**src/rtl/div_sched.sv**
```systemverilog
// div_sched: shares one iterative 32-bit divider between NUM_REQ requesters.
// Round-robin arbitration, one-cycle launch pulse, quotient routed back to the
// owning requester, and a watchdog that aborts an operation if the divider
// never answers. All outputs are registered.
// Optional feature macro: DIV_ZERO_BYPASS_EN. When it is defined, a zero
// divisor is answered with an error immediately and the divider is not launched.
module div_sched #(
    parameter int NUM_REQ = 2,
    parameter int MAX_CYC = 64,
    parameter int CNT_W   = 7
) (
    input  logic                  clk,
    input  logic                  rst,
    input  logic [NUM_REQ-1:0]    req,
    input  logic [32*NUM_REQ-1:0] req_num,
    input  logic [32*NUM_REQ-1:0] req_den,
    output logic [NUM_REQ-1:0]    gnt,
    output logic [NUM_REQ-1:0]    resp_vld,
    output logic [31:0]           resp_q,
    output logic                  resp_err,
    output logic                  div_start,
    output logic [31:0]           div_num,
    output logic [31:0]           div_den,
    input  logic [31:0]           div_q,
    input  logic                  div_vld,
    output logic                  busy
);

    localparam int                 IDX_W    = (NUM_REQ > 1) ? $clog2(NUM_REQ) : 1;
    localparam logic [CNT_W-1:0]   CNT_LAST = CNT_W'(MAX_CYC - 1);
    localparam logic [NUM_REQ-1:0] ONE_HOT0 = NUM_REQ'(1);
    localparam logic [31:0]        ERR_Q    = 32'hFFFF_FFFF;

    typedef enum logic [1:0] {
        ST_IDLE = 2'd0,
        ST_WAIT = 2'd1,
        ST_RESP = 2'd2
    } state_t;

    state_t             r_state;
    logic [IDX_W-1:0]   r_rr;
    logic [IDX_W-1:0]   r_owner;
    logic [CNT_W-1:0]   r_cnt;
    logic               r_zero;
    logic [NUM_REQ-1:0] r_gnt;
    logic [NUM_REQ-1:0] r_resp_vld;
    logic [31:0]        r_resp_q;
    logic               r_resp_err;
    logic               r_div_start;
    logic [31:0]        r_div_num;
    logic [31:0]        r_div_den;
    logic               r_busy;

    state_t             w_state_nxt;
    logic [IDX_W-1:0]   w_rr_nxt;
    logic [IDX_W-1:0]   w_owner_nxt;
    logic [CNT_W-1:0]   w_cnt_nxt;
    logic               w_zero_nxt;
    logic [NUM_REQ-1:0] w_gnt_nxt;
    logic [NUM_REQ-1:0] w_resp_vld_nxt;
    logic [31:0]        w_resp_q_nxt;
    logic               w_resp_err_nxt;
    logic               w_start_nxt;
    logic [31:0]        w_num_nxt;
    logic [31:0]        w_den_nxt;
    logic               w_busy_nxt;

    logic               w_found;
    logic [IDX_W-1:0]   w_win;
    logic [IDX_W-1:0]   w_rr_inc;
    logic [31:0]        w_num;
    logic [31:0]        w_den;
    logic               w_bypass;

    // Round-robin search: first asserted request at or above the pointer, wrapping.
    always_comb begin
        int sum;
        int idx;
        logic hit;
        w_found = 1'b0;
        w_win   = '0;
        sum     = 0;
        idx     = 0;
        hit     = 1'b0;
        for (int k = 0; k < NUM_REQ; k++) begin
            sum     = int'(r_rr) + k;
            idx     = (sum >= NUM_REQ) ? (sum - NUM_REQ) : sum;
            hit     = !w_found && req[IDX_W'(idx)];
            w_win   = hit ? IDX_W'(idx) : w_win;
            w_found = w_found | hit;
        end
    end

    assign w_rr_inc = (w_win == IDX_W'(NUM_REQ - 1)) ? '0 : (w_win + IDX_W'(1));
    assign w_num    = req_num[{w_win, 5'd0} +: 32];
    assign w_den    = req_den[{w_win, 5'd0} +: 32];

`ifdef DIV_ZERO_BYPASS_EN
    assign w_bypass = (w_den == 32'd0);
`else
    assign w_bypass = 1'b0;
`endif

    // Next-state and next-output logic for the IDLE/WAIT/RESP sequencer.
    always_comb begin
        w_state_nxt    = r_state;
        w_rr_nxt       = r_rr;
        w_owner_nxt    = r_owner;
        w_cnt_nxt      = r_cnt;
        w_zero_nxt     = r_zero;
        w_gnt_nxt      = '0;
        w_resp_vld_nxt = '0;
        w_start_nxt    = 1'b0;
        w_resp_q_nxt   = r_resp_q;
        w_resp_err_nxt = r_resp_err;
        w_num_nxt      = r_div_num;
        w_den_nxt      = r_div_den;
        case (r_state)
            ST_IDLE: begin
                if (w_found) begin
                    w_gnt_nxt   = ONE_HOT0 << w_win;
                    w_start_nxt = !w_bypass;
                    w_num_nxt   = w_num;
                    w_den_nxt   = w_den;
                    w_owner_nxt = w_win;
                    w_rr_nxt    = w_rr_inc;
                    w_cnt_nxt   = '0;
                    w_zero_nxt  = w_bypass;
                    w_state_nxt = ST_WAIT;
                end else begin
                    w_state_nxt = ST_IDLE;
                end
            end
            ST_WAIT: begin
                // A bypassed zero divisor spends its single WAIT cycle here so the
                // registered response lands two cycles after the request is sampled.
                if (r_zero) begin
                    w_resp_q_nxt   = ERR_Q;
                    w_resp_err_nxt = 1'b1;
                    w_resp_vld_nxt = ONE_HOT0 << r_owner;
                    w_zero_nxt     = 1'b0;
                    w_state_nxt    = ST_RESP;
                end else if (div_vld && !r_div_start) begin
                    // Valid beats the watchdog when both land on the same edge.
                    w_resp_q_nxt   = div_q;
                    w_resp_err_nxt = 1'b0;
                    w_resp_vld_nxt = ONE_HOT0 << r_owner;
                    w_state_nxt    = ST_RESP;
                end else if (r_cnt == CNT_LAST) begin
                    w_resp_q_nxt   = ERR_Q;
                    w_resp_err_nxt = 1'b1;
                    w_resp_vld_nxt = ONE_HOT0 << r_owner;
                    w_state_nxt    = ST_RESP;
                end else begin
                    w_cnt_nxt = r_cnt + CNT_W'(1);
                end
            end
            ST_RESP: begin
                w_state_nxt = ST_IDLE;
            end
            default: begin
                w_state_nxt = ST_IDLE;
            end
        endcase
        w_busy_nxt = (w_state_nxt != ST_IDLE);
    end

    // State and output registers with synchronous reset; reset drops any in-flight op.
    always_ff @(posedge clk) begin
        if (rst) begin
            r_state     <= ST_IDLE;
            r_rr        <= '0;
            r_owner     <= '0;
            r_cnt       <= '0;
            r_zero      <= 1'b0;
            r_gnt       <= '0;
            r_resp_vld  <= '0;
            r_resp_q    <= 32'd0;
            r_resp_err  <= 1'b0;
            r_div_start <= 1'b0;
            r_div_num   <= 32'd0;
            r_div_den   <= 32'd0;
            r_busy      <= 1'b0;
        end else begin
            r_state     <= w_state_nxt;
            r_rr        <= w_rr_nxt;
            r_owner     <= w_owner_nxt;
            r_cnt       <= w_cnt_nxt;
            r_zero      <= w_zero_nxt;
            r_gnt       <= w_gnt_nxt;
            r_resp_vld  <= w_resp_vld_nxt;
            r_resp_q    <= w_resp_q_nxt;
            r_resp_err  <= w_resp_err_nxt;
            r_div_start <= w_start_nxt;
            r_div_num   <= w_num_nxt;
            r_div_den   <= w_den_nxt;
            r_busy      <= w_busy_nxt;
        end
    end

    assign gnt       = r_gnt;
    assign resp_vld  = r_resp_vld;
    assign resp_q    = r_resp_q;
    assign resp_err  = r_resp_err;
    assign div_start = r_div_start;
    assign div_num   = r_div_num;
    assign div_den   = r_div_den;
    assign busy      = r_busy;

endmodule

```
**config.mk**
```make
export PLATFORM = ihp-sg13g2
export DESIGN_NAME = div_sched
export DESIGN_NICKNAME = d
export VERILOG_FILES = /design/src/rtl/div_sched.sv
export SDC_FILE = /design/constraint.sdc
export NUM_CORES = 1
export LEC_CHECK = 0
export ABC_AREA = 1
export CELL_PAD_IN_SITES_DETAIL_PLACEMENT = 0
export CELL_PAD_IN_SITES_GLOBAL_PLACEMENT = 1
export CORE_MARGIN = 24
export CORE_UTILIZATION = 40
export CTS_CLUSTER_DIAMETER = 50
export DETAILED_ROUTE_END_ITERATION = 12
export DONT_BUFFER_PORTS = 1
export PLACE_DENSITY = 0.73
export SLEW_MARGIN = 20
export SYNTH_ARGS = -nofsm -noshare
export SYNTH_HDL_FRONTEND = slang
export SYNTH_SLANG_ARGS = --single-unit
```
**constraint.sdc**
```tcl
create_clock -name clk -period 1.55 [get_ports clk]
set_input_delay 0 -clock clk [delete_from_list [all_inputs] [get_ports clk]]
set_output_delay 0 -clock clk [all_outputs]
set_load 0.01 [all_outputs]
```
==> results of run 1 <==
[cell usage after synthesis, types with 2 or more instances]
cell        n  area share (%)
nand2b_1    2            0.19
buf_1      29             2.3
buf_16      3             1.5
a22oi_1    43             5.0
nor2_2      2            0.23
dfrbpq_1  114              60
nor2_1     36             2.8
nand2_1    92             7.1
nand3_1    37             3.6
a21oi_1    51             5.0
a221oi_1   21             3.3
nor3_1      4            0.39
o21ai_1    36             3.5
buf_4       2            0.31
buf_2      11             1.1
inv_1      11            0.64
nor2b_1    24             2.3
and2_1      2            0.19
[how the worst max path moves through the flow]
stage	from	to	slack, ns	depth (start not counted)
final	r_cnt[0]$_SDFFE_PP0P_	r_cnt[5]$_SDFFE_PP0P_	0.07	8
after global routing	r_cnt[0]$_SDFFE_PP0P_	resp_q[17]$_SDFFE_PP0P_	-0.02	10
after CTS	r_state[0]$_SDFF_PP0_	div_den[30]$_SDFFE_PP0P_	0.02	9
after detailed placement	r_cnt[0]$_SDFFE_PP0P_	resp_q[22]$_SDFFE_PP0P_	0.10	10
after global placement	r_cnt[0]$_SDFFE_PP0P_	resp_q[22]$_SDFFE_PP0P_	0.21	9
after floorplan	r_cnt[1]$_SDFFE_PP0P_	resp_q[10]$_SDFFE_PP0P_	0.42	11
[timing repair]
action,CTS,global route
hold endpoints to repair,109,22
setup buffers,0,7
endpoints found under the setup margin,0,22
hold buffers,143,30
gates resized for setup,0,20
[cell type report]
cell class              instances  share of cell area [%]
clock inverters                14                   0.520
multi-input cells             354                    21.8
repair buffers                244                    23.2
clock buffers                  49                    10.3
tie cells                     114                    5.65
flip-flops and latches        114                    38.2
inverters                      11                   0.409
[cell usage in the layout, fill, tap and decap left out, types with 21 or more instances in the layout]
cell,count
a21oi_1,51
a221oi_1,21
a22oi_1,43
buf_1,54
buf_8,33
dfrbpq_1,112
dlygate4sd3_1,172
inv_1,25
nand2_1,91
nand3_1,37
nor2_1,35
nor2b_1,24
o21ai_1,36
tiehi,114
[routing by layer]
layer / vias to the layer above / global-route usage, % / wire length, um
Metal3: 211 / 13.0 / 12200
Metal4: 0 / 0.588 / 1430
Metal1: 2564 / - / -
Metal5: - / 0 / 0
Metal2: 2548 / 24.8 / 16500
[through the flow]
stage / std cells / hold slack (ns)
final: 900 / 0.0637
after global routing: 900 / 0.0838
after CTS: 856 / -0.211
after detailed placement: 650 / 0.119
after global placement: 649 / 0.117
after floorplan: 639 / 0.114
[state kept, by name, summed over array words and instances, names as in the netlist]
| signal | cells |
|---|---|
| busy | 1 |
| resp_vld | 2 |
| gnt | 2 |
| div_den | 32 |
| r_state | 2 |
| div_num | 32 |
| r_owner | 1 |
| r_rr | 1 |
| resp_err | 1 |
| r_cnt | 7 |
| div_start | 1 |
| resp_q | 32 |
[critical path: stages (launching register included)]
cell and delay [ns]:
dfrbpq_2 0.19, nand2_2 0.09, nor3_2 0.15, nand4_1 0.20, nand3_1 0.10, buf_2 0.11
nand3_1 0.07, a21oi_1 0.08, dlygate4sd3_1 0.37
[where the power goes]
group / switching, mW / internal, mW / total [mW]
sequential: 0.135 / 4.22 / 4.36
combinational: 0.314 / 0.379 / 0.693
clock: 1.21 / 3.08 / 4.29
total: 1.66 / 7.68 / 9.34
[kinds of logic after synthesis]
group	share of synthesized area [%]
simple gates	17.4
compound gates	16.7
flops	59.8
buf+inv	5.98
other cells	0.0777
==> flow_metrics.tcl, run 1 <==
set metrics [dict create \
    synth.lib_cells_used.distinct 24 \
    min_to "div_den[5]$_SDFFE_PP0P_" \
    regArea_um2 5590 \
    clkLatencyLatePin_ns 0.37 \
    die-width_um 201 \
    critPathRequiredTime_ns 1.79 \
    netlist_area_um2 9340 \
    fin_total_pwr_mw 9.34 \
    global_route_wire_length_before_repair_um 40400 \
    r2r_setup_slack_ns 0.07 \
    holdPathStages 2 \
    syn_to_final_growth_pct 56.8 \
    route.vias.total 5323 \
    synthesis.instances 526 \
    leakage_nw 631 \
    maxSlewViolCount 0 \
    clock_sink_count 114 \
    core_area_um2 22500 \
    timing_hold_violations_final 0 \
    setup_viol 0 \
    violations "max-fanout violations" \
    ys.flop_type "dfrbpq_1" \
    grt_antenna_before_repair 0 \
    ioPinCount 268 \
    max_freq_mhz 674 \
    tap_cells 0 \
    grt_pass1_vias 5017 \
    path_clk_slew_ns 0.02 \
    layout-drive-gt1-share_pct 8.33 \
    numPortBuffers 0 \
    gp_congestion 0.611 \
    yosysWarningCount 1 \
    hpwl_um 20000 \
    setup_ws_ns 0.0669 \
    nets 1053 \
    multi_input_comb_area_um2 3200 \
    gr-usage-all-layers_pct 9.25 \
    num_rows 39 \
    criticalPathCategory "register to register" \
    cts_tree "built" \
    hp-class "input pin to register" \
    reg2reg_to "r_cnt[5]$_SDFFE_PP0P_" \
    finalInstanceArea_um2 14600 \
    fanout_violations 1 \
    finalClockSkew_ns 0.0127 \
    grt.overflow.total 0 \
    slew_headroom_pct 90.2 \
    die-area_um2 40300 \
    synth.ff_latch_count 114 \
    placement.setup.worst_slack_ns 0.104 \
    first_iter_violations 352 \
    clock-root-buffer "buf_8" \
    worst-endpoint-arrival_ns 1.72 \
    cp-start-kind "register" \
    total_placed_instance_area_um2 10100 \
    timing.rr.start "r_cnt[0]$_SDFFE_PP0P_" \
    category_of_the_worst_setup_path_capture_point "register" \
    length_in_cells_of_the_worst_reg_to_reg_path 8 \
    status "finished, violations left" \
    grt_max_degree 52 \
    initial_utilization_pct 41.5 \
    power_density_nw_per_um2 638 \
    synth_seq_area_share_pct 59.8 \
    crit_fanout 4 \
    filler_cell_count 1033 \
    routed_wirelength_um 30200 \
    final.min_clock_period_ns 1.48 \
    holdCritStartpoint "rst" \
    cts_made_buffers 49 \
    fp.dieH_um 201 \
    wire_per_inst_um 33.6 \
    cts.htree.levels 5 \
    worst-slew-pin-transition_ns 0.246 \
    avgSynthCellArea_um2 17.8 \
    route.detailed.drc 0 \
    max-vdd-ir-drop_mv 7.83 \
    drv_cap 0 \
    cts-root-to-sink-buffers 3 \
    antenna-diode-count 0 \
    post-route-period-util_pct 95.7 \
    fin_setup_tns_ns 0 \
    via_per_inst 5.91 \
    layout.core_utilization_pct 65.1 \
    firstDrtPassIters 4 \
    antenna_violating_nets_post_route 0 \
]
Note: power is estimated with default switching activity, not from simulation.
==> run 2, diff against run 1 <==
- CORE_UTILIZATION: 40 -> 27
- PLACE_DENSITY: 0.73 -> 0.53
==> run 2 against run 1 <==
The run still ends with max-fanout violations unresolved. Worst hold slack got worse by 0.0076 ns. Largest cell class unchanged. Core utilization decreased by 22 points. Register-to-register slack improved by 0.02 ns. Sequential share of layout area increased by 0.11 points. Global-route usage decreased by 2.4 points. Wire length decreased by 2.0%. Sequential power about the same. Clock skew about the same.
==> flow_metrics.tcl, run 2 (synthesized netlist as in run 1, its figures left out) <==
set metrics [dict create \
    slew_headroom_pct 90.4 \
    grt_max_degree 76 \
    timing_hold_violations_final 0 \
    setup_viol 0 \
    critPathRequiredTime_ns 1.81 \
    tap_cells 0 \
    clock_sink_count 114 \
    count_of_buffer_and_inverter_cells_on_the_critical_path 6 \
    critical_path.most_common_cell "buf_1" \
    syn_to_final_growth_pct 56.3 \
    worst-slew-pin-transition_ns 0.241 \
    r2r_setup_slack_ns 0.09 \
    fp.dieH_um 234 \
    antenna_violating_nets_post_route 0 \
    via_per_inst 5.78 \
    layout-drive-gt1-share_pct 7.61 \
    post-route-period-util_pct 94.2 \
    core_area_um2 33700 \
    gp_congestion 0.611 \
    die-width_um 234 \
    cpPeakStageDelay_ns 0.39 \
    cts-root-to-sink-buffers 3 \
    critPathSlowestCell "dlygate4sd3_1" \
    grt_antenna_before_repair 1 \
    clock-root-buffer "buf_8" \
    criticalPathCategory "register to register" \
    finalClockSkew_ns 0.0124 \
    critical_path.top_delay_family "buffers and inverters" \
    drv_cap 0 \
    layout.cells.most_common_list "171 x dlygate4sd3_1, 114 x tiehi, 112 x dfrbpq_1" \
    crit_fanout 7 \
    filler_cell_count 1975 \
    leakage_nw 1320 \
    die-area_um2 54800 \
    total_placed_instance_area_um2 10100 \
    hp-class "input pin to register" \
    route.detailed.drc 0 \
    initial_utilization_pct 27.7 \
    gr-usage-all-layers_pct 6.86 \
    route.vias.total 5183 \
    final.min_clock_period_ns 1.46 \
    unrepaired_setup_endpoints_after_global_routing "yes" \
    nets 1047 \
    cts_made_buffers 49 \
    worst-endpoint-arrival_ns 1.72 \
    maxSlewViolCount 0 \
    firstDrtPassIters 5 \
    wire_per_inst_um 33.0 \
    routed_wirelength_um 29600 \
    path_clk_slew_ns 0.03 \
    cts_tree "built" \
    cts.htree.levels 5 \
    hpwl_um 20900 \
    grt.overflow.total 0 \
    status "finished, violations left" \
    cp-start-kind "register" \
    fanout_violations 2 \
    clkLatencyLatePin_ns 0.37 \
    category_of_the_worst_setup_path_capture_point "register" \
    global_route_wire_length_before_repair_um 41200 \
    num_rows 48 \
    final_common_cell "dlygate4sd3_1" \
    power_density_nw_per_um2 640 \
    ioPinCount 268 \
    layout.core_utilization_pct 43.3 \
    violations "max-fanout violations" \
    cells_along_the_critical_path "inv_1 > nand3b_1 > buf_4 > buf_1 > buf_1 > buf_2 > a22oi_1 > a21oi_1 > dlygate4sd3_1" \
    numPortBuffers 0 \
    first_iter_violations 277 \
    grt_pass1_vias 5127 \
    max-vdd-ir-drop_mv 7.65 \
    max_freq_mhz 685 \
    finalInstanceArea_um2 14600 \
]
[run 2: cell types whose count changed in the layout (fill, tap and decap cells not counted)]
cell           delta
buf_4             -4
buf_2             -3
antennanp         +2
buf_1             +1
buf_16            +1
dlygate4sd3_1     -1
nor2_1            +1
nor2_2            -1
[run 2: layout make-up]
cell class / count / area, um2 / area share (%)
timing repair buffer: 238 / 3340 / 22.9
inverter: 11 / 59.9 / 0.410
tie: 114 / 827 / 5.67
multi-input combinational: 354 / 3190 / 21.9
sequential: 114 / 5590 / 38.3
clock inverter: 14 / 76.2 / 0.522
antenna: 2 / 10.9 / 0.0746
clock buffer: 49 / 1500 / 10.3
[run 2: metal layers]
| metal | GRT usage (%) | vias to the layer above | wire (um) |
|---|---|---|---|
| Metal1 | - | 2552 | - |
| Metal5 | 0 | - | 2 |
| Metal3 | 10.0 | 199 | 11900 |
| Metal2 | 18.1 | 2430 | 16600 |
| Metal4 | 0.263 | 2 | 1130 |
[run 2: timing repair]
action | in CTS | in global routing
hold buffers | 143 | 30
setup buffers | 0 | 9
gates resized for setup | 0 | 7
setup endpoints to repair | 0 | 14
endpoints found under the hold margin | 108 | 63
[run 2: stage by stage]
step / hold WS (ns) / setup WS [ns] / cells / setup TNS, ns / power (mW)
after floorplan: 0.114 / 0.416 / 639 / 0 / 4.63
after global placement: 0.117 / 0.163 / 650 / 0 / 4.74
after detailed placement: 0.118 / 0.134 / 650 / 0 / 4.75
after CTS: -0.255 / 0.0133 / 856 / 0 / 9.32
after global routing: 0.0375 / -0.0299 / 896 / -0.0299 / 9.69
final: 0.0561 / 0.0902 / 896 / 0 / 9.35
[run 2: worst paths after layout]
| path | cells after the start | end | start |
|---|---|---|---|
| worst min-delay path | 2 | r_cnt[4]$_SDFFE_PP0P_ | rst |
| worst max-delay path | 9 | div_den[7]$_SDFFE_PP0P_ | r_state[0]$_SDFF_PP0_ |
| worst min register to register | 1 | resp_vld[0]$_SDFF_PP0_ | r_owner$_SDFFE_PP0P_ |
| worst max register to register | 9 | div_den[7]$_SDFFE_PP0P_ | r_state[0]$_SDFF_PP0_ |
[run 2: where the power goes]
group          internal, mW  switching (mW)
sequential             4.22           0.135
combinational         0.367           0.311
clock                  3.08            1.23
